File: config.mk
export PLATFORM = ihp-sg13g2
export DESIGN_NAME = activation_unit
export DESIGN_NICKNAME = d
export VERILOG_FILES = /design/src/rtl/activation_pkg.sv /design/src/rtl/activation_lane.sv /design/src/rtl/activation_unit.sv
export SDC_FILE = /design/constraint.sdc
export NUM_CORES = 1
export LEC_CHECK = 0
export ABC_AREA = 1
export BUFFER_PORTS_ARGS = -buffer_cell sg13g2_buf_2
export CELL_PAD_IN_SITES_DETAIL_PLACEMENT = 0
export CELL_PAD_IN_SITES_GLOBAL_PLACEMENT = 2
export CORE_MARGIN = 30
export CORE_UTILIZATION = 37
export DETAILED_ROUTE_END_ITERATION = 16
export PLACE_DENSITY_LB_ADDON = 0.15
export SETUP_SLACK_MARGIN = 0.5
export SLEW_MARGIN = 25
export SYNTH_ARGS = -nofsm -noshare
export SYNTH_HDL_FRONTEND = slang
export SYNTH_SLANG_ARGS = --single-unit
File: constraint.sdc
create_clock -name clk_i -period 2.6 [get_ports clk_i]
set_clock_uncertainty 0.2 [all_clocks]
set_input_delay 0.13 -clock clk_i [delete_from_list [all_inputs] [get_ports clk_i]]
set_output_delay 0.13 -clock clk_i [all_outputs]
set_load 0.05 [all_outputs]
File: src/rtl/activation_pkg.sv
// Shared mode encoding for the activation unit.
package activation_pkg;

    localparam int MODE_W = 2;

    typedef enum logic [MODE_W-1:0] {
        ACT_STEP  = 2'd0,
        ACT_RELU  = 2'd1,
        ACT_CLAMP = 2'd2,
        ACT_LEAKY = 2'd3
    } act_mode_e;

endpackage

File: src/rtl/activation_lane.sv
// Single-channel activation function, purely combinational.
// ACTIVATION_UNIT_LEAKY_EN selects the shifter for mode 3; otherwise mode 3 falls back to RELU.
module activation_lane
    import activation_pkg::*;
#(
    parameter int Q_N        = 16,
    parameter int W          = 33
`ifdef ACTIVATION_UNIT_LEAKY_EN
    ,
    parameter int LEAK_SHIFT = 3
`endif
) (
    input  act_mode_e          mode,
    input  logic signed [W-1:0] x,
    output logic signed [W-1:0] y
);

    localparam logic signed [W-1:0] ONE = {{(W-Q_N-1){1'b0}}, 1'b1, {Q_N{1'b0}}};

    logic neg;
    assign neg = x[W-1];

    always_comb begin
        y = neg ? '0 : x;
        case (mode)
            ACT_STEP:  y = neg ? '0 : ONE;
            ACT_CLAMP: if (!neg && (x > ONE)) y = ONE;
`ifdef ACTIVATION_UNIT_LEAKY_EN
            ACT_LEAKY: if (neg) y = x >>> LEAK_SHIFT;
`endif
            default: ;
        endcase
    end

endmodule

File: src/rtl/activation_unit.sv
// Two-stage N_CH-wide activation pipeline with valid/ready flow control and an active-channel counter.
// ACTIVATION_UNIT_LEAKY_EN enables the leaky slope in mode 3.
module activation_unit
    import activation_pkg::*;
#(
    parameter int SIGN       = 1,
    parameter int Q_M        = 16,
    parameter int Q_N        = 16,
    parameter int N_CH       = 4,
    parameter int LEAK_SHIFT = 3
) (
    input  logic                         clk_i,
    input  logic                         rst_i,
    input  logic                         valid_i,
    output logic                         ready_o,
    input  logic [MODE_W-1:0]            mode_i,
    input  logic [N_CH*(SIGN+Q_M+Q_N)-1:0] summation_i,
    output logic                         valid_o,
    input  logic                         ready_i,
    output logic [N_CH*(SIGN+Q_M+Q_N)-1:0] activation_o,
    output logic [15:0]                  active_cnt_o,
    input  logic                         clr_cnt_i
);

    localparam int W      = SIGN + Q_M + Q_N;
    localparam int STAGES = 2;
    localparam int NZ_W   = $clog2(N_CH + 1);

    if (SIGN != 1 || LEAK_SHIFT < 1 || LEAK_SHIFT > Q_M + Q_N) begin : g_bad_param
        $error("activation_unit: illegal SIGN or LEAK_SHIFT");
    end

    logic [STAGES:1]          vld_pipe;
    logic                     adv;
    act_mode_e                s1_mode;
    logic [N_CH-1:0][W-1:0]   s1_x;
    logic [N_CH-1:0][W-1:0]   lane_y;
    logic [N_CH-1:0][W-1:0]   s2_y;

    // The whole pipe moves as one; a stalled output freezes stage 1 too.
    assign adv          = ~valid_o | ready_i;
    assign ready_o      = adv;
    assign valid_o      = vld_pipe[STAGES];
    assign activation_o = s2_y;

    always_ff @(posedge clk_i) begin
        if (rst_i) begin
            vld_pipe <= '0;
            s2_y     <= '0;
        end else if (adv) begin
            vld_pipe <= {vld_pipe[STAGES-1:1], valid_i};
            if (vld_pipe[1]) s2_y <= lane_y;
        end
    end

    always_ff @(posedge clk_i) begin
        if (adv && valid_i) begin
            s1_mode <= act_mode_e'(mode_i);
            s1_x    <= summation_i;
        end
    end

    for (genvar k = 0; k < N_CH; k++) begin : g_lane
        activation_lane #(
            .Q_N       (Q_N),
            .W         (W)
`ifdef ACTIVATION_UNIT_LEAKY_EN
            ,
            .LEAK_SHIFT(LEAK_SHIFT)
`endif
        ) u_lane (
            .mode (s1_mode),
            .x    (s1_x[k]),
            .y    (lane_y[k])
        );
    end

    logic [NZ_W-1:0] nz;
    logic            xfer;
    logic [15:0]     cnt_base;
    logic [16:0]     cnt_sum;

    always_comb begin
        nz = '0;
        for (int k = 0; k < N_CH; k++)
            if (|s2_y[k]) nz = nz + NZ_W'(1);
    end

    // A clear coinciding with a transfer restarts from that beat's count.
    assign xfer     = valid_o & ready_i;
    assign cnt_base = clr_cnt_i ? 16'h0 : active_cnt_o;
    assign cnt_sum  = {1'b0, cnt_base} + 17'(nz);

    always_ff @(posedge clk_i) begin
        if (rst_i)          active_cnt_o <= '0;
        else if (xfer)      active_cnt_o <= cnt_sum[16] ? 16'hFFFF : cnt_sum[15:0];
        else if (clr_cnt_i) active_cnt_o <= '0;
    end

endmodule

==> results of run 1 <==
==> where the power goes <==
part | internal, uW | total, uW | switching (uW)
Clock | 2480 | 3780 | 1300
Sequential | 6150 | 6310 | 161
Combinational | 549 | 1120 | 567
Total | 9180 | 11200 | 2020
==> layout make-up <==
| type | count | area, um2 | share of cell area, % |
|---|---|---|---|
| Sequential cell | 280 | 13900 | 43.1 |
| Multi-Input combinational cell | 745 | 8140 | 25.3 |
| Timing Repair Buffer | 563 | 5900 | 18.3 |
| Tie cell | 284 | 2060 | 6.40 |
| Clock buffer | 49 | 2030 | 6.30 |
| Inverter | 30 | 167 | 0.519 |
==> cells by family (layout without fill, tap and decap cells) <==
family / after synthesis / after routing / synth area share (%)
simple gates: 441 / 441 / 17.1
flops: 280 / 280 / 61.1
mux: 126 / 126 / 10.2
other cells: 2 / 284 / 0.0647
buf+inv: 100 / 642 / 3.23
xor+xnor: 13 / 13 / 0.841
compound gates: 165 / 165 / 7.44
==> worst reg2reg max path, stage delays in order, from the launching register on <==
cell      delay [ns]
dfrbpq_2        0.19
nor2_2          0.06
nand2_2         0.07
nor2_2          0.08
nand2_2         0.09
nor2_2          0.11
nand3_1         0.10
nand3_1         0.07
nand2_2         0.07
xnor2_1         0.12
buf_1           0.09
buf_1           0.06
buf_2           0.08
buf_2           0.08
buf_1           0.07
buf_1           0.07
buf_1           0.06
buf_1           0.06
buf_1           0.07
nor2_2          0.06
xor2_1          0.14
a21oi_2         0.07
==> cell usage after synthesis (all sizes together) <==
| library cell | instances | area share (%) |
|---|---|---|
| a22oi | 64 | 3.1 |
| o21ai | 5 | 0.20 |
| nand4 | 16 | 0.78 |
| tiehi | 1 | 0.032 |
| a21oi | 96 | 4.1 |
| nor2b | 13 | 0.61 |
| dfrbpq | 280 | 61 |
| nor4 | 34 | 1.6 |
| mux2 | 126 | 10 |
| or3 | 1 | 0.057 |
| buf | 70 | 2.5 |
| nand2b | 3 | 0.15 |
| inv | 30 | 0.73 |
| or2 | 2 | 0.081 |
| xnor2 | 8 | 0.52 |
| nand3 | 69 | 2.8 |
| xor2 | 5 | 0.32 |
| or4 | 2 | 0.13 |
| tielo | 1 | 0.032 |
| nand2 | 131 | 4.5 |
| nor3 | 7 | 0.32 |
| nand3b | 3 | 0.17 |
| nor2 | 160 | 5.9 |
==> timing repair <==
item                                    4_1_cts  5_1_grt
cloned                                        0        0
hold buffers                                137        0
hold endpoints to repair                    144        0
endpoints found under the setup margin       16       31
gates resized for setup                      28       17
pin swaps                                    19       24
setup buffers                                35        8
==> flip-flops by register name, summed over array words and instances (netlist names) <==
name	flops
s1_mode	2
s1_x	132
vld_pipe	2
active_cnt_o	16
activation_o	128
==> worst max path at each step <==
stage | from | to | slack, ns | cells after the start
2_1_floorplan | activation_o[116]$_SDFFE_PP0P_ | active_cnt_o[10]$_SDFF_PP0_ | 0.51 | 14
3_3_place_gp | activation_o[123]$_SDFFE_PP0P_ | active_cnt_o[4]$_SDFF_PP0_ | 0.20 | 13
3_5_place_dp | activation_o[123]$_SDFFE_PP0P_ | active_cnt_o[1]$_SDFF_PP0_ | 0.18 | 13
4_1_cts | activation_o[63]$_SDFFE_PP0P_ | active_cnt_o[12]$_SDFF_PP0_ | 0.46 | 22
5_1_grt | activation_o[63]$_SDFFE_PP0P_ | active_cnt_o[14]$_SDFF_PP0_ | 0.25 | 24
6_report | activation_o[94]$_SDFFE_PP0P_ | active_cnt_o[0]$_SDFF_PP0_ | 0.41 | 21
==> per-layer routing <==
layer / wire, um / up-vias / track usage, %
Metal2: 30500 / 4466 / 18.9
Metal1: - / 5507 / -
Metal4: 710 / 0 / 0.0365
Metal5: 0 / - / 0
Metal3: 25900 / 89 / 13.1
==> per-stage QoR <==
step           instance area, um2  std cells  hold slack, ns
2_1_floorplan               24700       1409          0.0441
3_3_place_gp                27400       1722          0.0911
3_5_place_dp                27400       1722          0.0983
4_1_cts                     32100       1943          0.0326
5_1_grt                     32200       1951          0.0582
6_report                    32200       1951          0.0539
==> impl_metrics.toml, run 1 <==
[outcome]
status = "finished clean"

[global_route]
grt_pass1_vias = 11000
grt_use_total_pct = 7.86
grt.overflow.total = 0
first_pass_grt_wire_length_um = 83500
grt_max_degree = 9
grt_antenna_before_repair = 0

[worst_hold_path]
cell_depth_of_the_worst_hold_path = 5
hold_end = "active_cnt_o[3]$_SDFF_PP0_"
worst_hold_startpoint = "clr_cnt_i"
timing.hold.worst.class = "in -> reg"

[detailed_routing]
dr.first_iter.drc_count = 384
count_of_nets_left_with_antenna_violations_after_detail_routing = 0
drt_first_pass_iters = 4
drc_errors = 0
via_per_inst = 5.16
routed_wirelength_um = 57200
post_drt_wl_per_cell_um = 29.3
via_count = 10100

[worst_setup_path]
critical_path_required_ns = 2.58
critical_path.most_common_cell = "buf_1"
critical_path.cell_chain = "nor2_2, nand2_2, nor2_2, nand2_2, nor2_2, nand3_1, nand3_1, nand2_2, xnor2_1, buf_1, buf_1, buf_2, buf_2, buf_1, buf_1, buf_1, buf_1, buf_1, nor2_2, xor2_1, a21oi_2"
path_class = "reg -> reg"
critical_path.n_buffers_inverters = 9
worst-path-max-fanout = 3
setup.worst_path.end_class = "flop"
cp_data_arrival_time_ns = 2.17
cp_top_family = "simple AND/OR/NAND/NOR gates"
crit_path_max_incr_delay_ns = 0.19
launching_point_of_the_worst_reg2reg_path = "activation_o[94]$_SDFFE_PP0P_"
timing.critical_path.from_type = "flop"
ff2ff_setup_slack_ns = 0.41
reg2reg_depth = 21
slowest_stage = "dfrbpq_2"
rr_endpoint = "active_cnt_o[0]$_SDFF_PP0_"

[place]
detailed_place_hpwl_um = 45700
preCtsSetupSlack_ns = 0.175
globalplace.congestion = 0.573
io_buffers = 284

[synthesis]
synth_sequential_area_ratio_pct = 61.1
synth.yosys.warnings = 1
syn_inst = 1127
synth_area_um2 = 22400
synth.lib_cells_used.distinct = 31
ys_ff_latch = 280
post_synth.cell_area_avg_um2 = 19.9

[die]
tap_cells = 0
start_util_pct = 37.2
die-width_um = 306
chipHeight_um = 306
die-area_um2 = 93800
core_region_area_um2 = 60400
core.rowCount = 65
io_pins = 289

[clock_network]
cts_htree_levels = 3
clk_path_buf_depth = 3
cts_tree = "done"
cts-buffers-inserted = 44
clock_tree.root_cell = "buf_8"
number_of_sinks_on_the_clock_net = 280
worst_setup_hold_path_clk_slew_ns = 0.03
clock_latency_ns = 0.31

[finish]
drive_gt1_share_pct = 28.5
n_antenna_cell = 0
final_core_utilization_pct = 53.3
layout_commonest_cell = "buf_2"
layout.nets = 2087
syn_to_final_growth_pct = 43.4
nFillCells = 3336
most-common-layout-cells = "buf_2, tiehi, dfrbpq_1"

[timing]
drv_slew = 0
finalSetupViolations = 0
tns_ns = 0
rsz0062_at_grt = "true"
relSlewSlack_pct = 84.0
tightestPinTransition_ns = 0.401
layout_worst_path_cycle_share_pct = 84.1
finalHoldViolCount = 0
fmaxAchievable_mhz = 457
finalWorstPathRequiredPeriod_ns = 2.19
drv_fanout = 0
worst_slack_ns = 0.414

[power_and_ir_drop]
report.power.total_uw = 11200
vdd_ir_drop_max_v = 0.0110
power_leakage_uw = 1.98
power_per_cell_area_nw_per_um2 = 348

[run]
maxCapViolations = 0
No activity file was read; power rests on OpenSTA's default activity.
==> run 2, diff against run 1 <==
ABC_AREA = 0   (was 1)
CORE_UTILIZATION = 34   (was 37)
clock period = 1.8 ns   (was 2.6 ns; I/O delays follow)
==> impl_metrics.toml, run 2 <==
[synthesis]
post_synth.cell_area_avg_um2 = 21.0
synth_area_um2 = 21900
yosysTopAreaCellShare_pct = 62.7
synth.yosys.warnings = 1
synth_xor_xnor_area_share_pct = 0.663
synth.lib_cells_used.distinct = 34
fraction_of_the_mapped_netlist_area_in_simple_logic_gates_pct = 15.4
synthMostInstantiatedCell = "dfrbpq_1"
synthFlopType = "dfrbpq_1"
syn_inst = 1040
synth_comb_area_leader = "simple AND/OR/NAND/NOR gates"
post_synthesis_compound_gate_area_fraction_pct = 6.80
synth_sequential_area_ratio_pct = 62.7
synthMuxAreaShare_pct = 11.4
netlist_top_cells_count = "dfrbpq_1, mux2_1, nor2_1"
synth_top_area_cell = "dfrbpq_1"
netlist_top_cells_area = "dfrbpq_1, mux2_1, nor4_1, a22oi_1, a21oi_1"
ys_ff_latch = 280

[power_and_ir_drop]
vdd_ir_drop_max_v = 0.0108
power_per_cell_area_nw_per_um2 = 465
power_leakage_uw = 2.09

[die]
die-width_um = 314
core_region_area_um2 = 64200
core.rowCount = 67
tap_cells = 0
start_util_pct = 34.1
io_pins = 289
die-area_um2 = 98400
chipHeight_um = 314

[finish]
syn_to_final_growth_pct = 64.0
drive_gt1_share_pct = 39.2
n_antenna_cell = 0
final_core_utilization_pct = 55.9
largest_register = "s1_x"
nFillCells = 3362
most-common-layout-cells = "buf_2, tiehi, dfrbpq_2"
layout_commonest_cell = "buf_2"
largest_register_ff_count = 132
layout.nets = 2094

[timing]
layout_worst_path_cycle_share_pct = 103
finalSetupViolations = 10
drv_fanout = 0
finalHoldViolCount = 0
fmaxAchievable_mhz = 541
tightestPinTransition_ns = 0.246
fin_hold_ws_ns = 0.0874
rsz0062_at_grt = "true"
drv_slew = 0
worst_slack_ns = -0.0494
finalWorstPathRequiredPeriod_ns = 1.85
relSlewSlack_pct = 90.2

[detailed_routing]
post_drt_wl_per_cell_um = 31.2
count_of_nets_left_with_antenna_violations_after_detail_routing = 0
route.metal4.wl_um = 945
via_per_inst = 5.24
drc_errors = 0
dr.first_iter.drc_count = 429
routed_wirelength_um = 61100
via_count = 10300
drt_first_pass_iters = 4
routedLengthmetal2_um = 32500
routed_length_on_metal3_um = 27600

[worst_setup_path]
critical_path.most_common_cell = "nor4_2"
slowest_stage = "nand4_1"
timing.critical_path.from_type = "flop"
reg2reg_depth = 11
crit_path_max_incr_delay_ns = 0.20
setup.worst_path.end_class = "flop"
critical_path_required_ns = 1.79
path_class = "reg -> reg"
cp_data_arrival_time_ns = 1.84
worst-path-max-fanout = 7
critical_path.cell_chain = "nor4_2, nand4_1, buf_2, nor4_2, nand2_1, a21oi_2, buf_8, or2_1, buf_1, o21ai_1, nand3_1"

[global_route]
first_pass_grt_wire_length_um = 86900
grt_use_total_pct = 7.85
grt.overflow.total = 0
grt_max_degree = 9
grt_pass1_vias = 11200
grt_antenna_before_repair = 0

[clock_network]
cts_htree_levels = 3
cts_tree = "done"
cts-buffers-inserted = 44
clock_tree.root_cell = "buf_8"
number_of_sinks_on_the_clock_net = 280
clk_path_buf_depth = 3
clock_latency_ns = 0.31
worst_setup_hold_path_clk_slew_ns = 0.03

[worst_hold_path]
cell_depth_of_the_worst_hold_path = 7
timing.hold.worst.class = "in -> reg"

[run]
maxCapViolations = 0

[place]
io_buffers = 284
detailed_place_hpwl_um = 46900
globalplace.congestion = 0.544

[outcome]
failing_checks = "negative setup slack"
status = "finished, violations left"
==> run 2: changes by cell type after synthesis, moves of 14 or more <==
cell / change
nor2_2: -46
nand2_1: -42
nor4_1: +32
nor2_1: -30
inv_1: -21
nand2_2: -15
a21oi_1: -14
==> run 2: power by group <==
part / internal [uW] / switching, uW
logic: 1150 / 866
registers: 8930 / 278
clock network: 3580 / 1900
==> run 2: cell families (layout without fill, tap and decap cells) <==
| kind of cell | after synthesis | count (layout) |
|---|---|---|
| buffers and inverters | 88 | 724 |
| other | 2 | 284 |
| AOI/OAI and AO/OA | 150 | 150 |
| xor gates and xnor gates | 10 | 10 |
| DFF | 280 | 280 |
| and+or+nand+nor | 372 | 372 |
| muxes | 138 | 138 |
==> run 2: repair_timing <==
item,CTS,global route
setup buffers,36,45
hold buffers,142,0
pin swaps,52,49
endpoints found under the hold margin,149,0
setup endpoints to repair,247,248
resized for setup,171,237
==> run 2: critical path: cells and delay by family (launching register included) <==
kind                   cells  cell delay, ns
flip-flops                 1            0.19
buffers and inverters      3            0.34
AND/OR/NAND/NOR            6            0.81
AO/OA/AOI/OAI              2            0.18
==> run 2: area by class of cell <==
type / instances / area, um2 / share of cell area (%)
tie cells: 284 / 2060 / 5.74
repair buffers: 666 / 9150 / 25.5
inverters: 9 / 49.0 / 0.136
multi-input cells: 670 / 8620 / 24.0
flip-flops and latches: 280 / 14000 / 39.0
clock buffers: 49 / 2030 / 5.65
==> run 2: path summary, 6_finish.rpt <==
| check | from | end | slack [ns] |
|---|---|---|---|
| setup / recovery | activation_o[46]$_SDFFE_PP0P_ | active_cnt_o[5]$_SDFF_PP0_ | -0.05 |
| setup reg to reg | activation_o[46]$_SDFFE_PP0P_ | active_cnt_o[5]$_SDFF_PP0_ | -0.05 |
| hold / removal | ready_i | active_cnt_o[3]$_SDFF_PP0_ | 0.09 |
| hold reg to reg | activation_o[91]$_SDFFE_PP0P_ | activation_o[91]$_SDFFE_PP0P_ | 0.10 |
==> run 2: metal layers <==
layer	global-route usage, %	part of all wire (%)	vias to the layer above
Metal4	0.216	1.5	2
Metal5	0	0.023	-
Metal1	-	-	5542
Metal2	18.4	53	4626
Metal3	13.3	45	92
==> run 2: through the flow <==
stage          power (uW)  setup TNS [ns]  cells  setup WS, ns  area, um2
3_5_place_dp        10600           -1.06   1686       -0.0956      27700
6_report            16700          -0.191   1958       -0.0494      35900
2_1_floorplan        9990               0   1322        0.0580      24600
4_1_cts             16400         -0.0621   1913       -0.0209      33400
5_1_grt             17200           -2.17   1958        -0.186      35900
3_3_place_gp        10600          -0.562   1686       -0.0596      27700
==> run 3, diff against run 2 <==
RECOVER_POWER = 25   (was default)
==> impl_metrics.toml, run 3 (synthesized netlist as in run 2, its figures left out) <==
[timing]
rsz0062_at_grt = "true"
finalHoldViolCount = 0
fmaxAchievable_mhz = 543
relSlewSlack_pct = 88.3
drv_slew = 0
worst_slack_ns = -0.0426
layout_worst_path_cycle_share_pct = 102
drv_fanout = 0
tightestPinTransition_ns = 0.293
finalWorstPathRequiredPeriod_ns = 1.84
finalSetupViolations = 9

[power_and_ir_drop]
report.power.total_uw = 16700
vdd_ir_drop_max_v = 0.00806
power_leakage_uw = 2.09
power_per_cell_area_nw_per_um2 = 467

[detailed_routing]
via_count = 10300
routedLengthmetal2_um = 32500
route.metal4.wl_um = 922
drt_first_pass_iters = 4
via_per_inst = 5.26
count_of_nets_left_with_antenna_violations_after_detail_routing = 0
routed_wirelength_um = 61000
drc_errors = 0
post_drt_wl_per_cell_um = 31.2
routed_length_on_metal3_um = 27600
dr.first_iter.drc_count = 445

[die]
core_region_area_um2 = 64200
tap_cells = 0
die-width_um = 314
core.rowCount = 67
io_pins = 289
die-area_um2 = 98400
start_util_pct = 34.1
chipHeight_um = 314

[clock_network]
number_of_sinks_on_the_clock_net = 280
cts-buffers-inserted = 44
cts_tree = "done"
clk_path_buf_depth = 3
clock_latency_ns = 0.31
cts_htree_levels = 3
clock_tree.root_cell = "buf_8"
worst_setup_hold_path_clk_slew_ns = 0.03

[worst_setup_path]
critical_path.n_buffers_inverters = 3
path_class = "reg -> reg"
cp_top_family = "simple AND/OR/NAND/NOR gates"
slowest_stage = "nand4_1"
reg2reg_depth = 11
setup.worst_path.end_class = "flop"
crit_cells = 11
critical_path_required_ns = 1.79
critical_path.cell_chain = "nor4_2, nand4_1, buf_2, nor4_2, nand2_1, a21oi_2, buf_8, or2_1, buf_1, o21ai_1, nand3_1"
timing.critical_path.from_type = "flop"
worst-path-max-fanout = 7
cp_data_arrival_time_ns = 1.83
crit_path_max_incr_delay_ns = 0.20
critical_path.most_common_cell = "nor4_2"

[worst_hold_path]
timing.hold.worst.class = "in -> reg"
cell_depth_of_the_worst_hold_path = 7

[global_route]
grt_use_total_pct = 7.85
grt.overflow.total = 0
grt_antenna_before_repair = 0
grt_max_degree = 9
first_pass_grt_wire_length_um = 86900
grt_pass1_vias = 11200

[finish]
n_antenna_cell = 0
layout.nets = 2094
layout_commonest_cell = "tiehi"
most-common-layout-cells = "tiehi, buf_1, buf_2"
nFillCells = 3402
syn_to_final_growth_pct = 63.1
drive_gt1_share_pct = 34.0
largest_register = "s1_x"
largest_register_ff_count = 132
fin_cells = 1958
final_core_utilization_pct = 55.6

[run]
maxCapViolations = 0

[outcome]
status = "finished, violations left"
failing_checks = "negative setup slack"

[place]
io_buffers = 284
numPlacedInstances = 1686
globalplace.congestion = 0.544
detailed_place_hpwl_um = 46900
-- run 3: cell types whose count changed in the layout (fill, tap and decap cells not counted) --
cell | previous run | this run
buf_1 | 126 | 227
buf_2 | 308 | 207
-- run 3: tightest hold or removal path: cells and delay by family --
family	cells	cell delay, ns
buffers and inverters	2	0.17
AO/OA/AOI/OAI	2	0.14
XOR/XNOR	1	0.07
AND/OR/NAND/NOR	2	0.09
-- run 3: layout make-up --
type / instances / area, um2 / share of cell area (%)
multi-input cells: 670 / 8620 / 24.1
tie cells: 284 / 2060 / 5.77
flip-flops and latches: 280 / 14000 / 39.2
clock buffers: 49 / 2030 / 5.68
inverters: 9 / 49.0 / 0.137
repair buffers: 666 / 8960 / 25.1
-- run 3: final timing paths --
kind | to | startpoint | slack [ns]
min | active_cnt_o[3]$_SDFF_PP0_ | ready_i | 0.09
max reg2reg | active_cnt_o[5]$_SDFF_PP0_ | activation_o[46]$_SDFFE_PP0P_ | -0.04
min reg2reg | activation_o[91]$_SDFFE_PP0P_ | activation_o[91]$_SDFFE_PP0P_ | 0.10
max | active_cnt_o[5]$_SDFF_PP0_ | activation_o[46]$_SDFFE_PP0P_ | -0.04
-- run 3: power by group --
part | internal, uW | total [uW] | switching [uW]
sequential | 8930 | 9210 | 277
combinational | 1130 | 2000 | 867
clock | 3580 | 5480 | 1900
total | 13600 | 16700 | 3040
-- run 3: per-layer routing --
layer,track usage (%),share of wire (%)
Metal5,0,0.023
Metal4,0.216,1.5
Metal3,13.3,45
Metal2,18.4,53
-- run 3: timing repair --
| action | CTS | global route |
|---|---|---|
| gates cloned | 0 | 0 |
| setup buffers | 36 | 45 |
| hold buffers | 142 | 0 |
| pin swaps | 52 | 49 |
| endpoints found under the hold margin | 149 | 0 |
| setup endpoints to repair | 247 | 248 |
| gates resized for setup | 171 | 237 |
-- run 3: stage by stage --
stage                     hold slack, ns  area (um2)  TNS (ns)  setup slack [ns]
after floorplan                   0.0212       24600         0            0.0580
after global placement            0.0816       27700    -0.562           -0.0596
after detailed placement          0.0828       27700     -1.06           -0.0956
after CTS                         0.0541       33400   -0.0621           -0.0209
after global routing              0.0850       35700     -2.16            -0.186
final                             0.0861       35700    -0.110           -0.0426
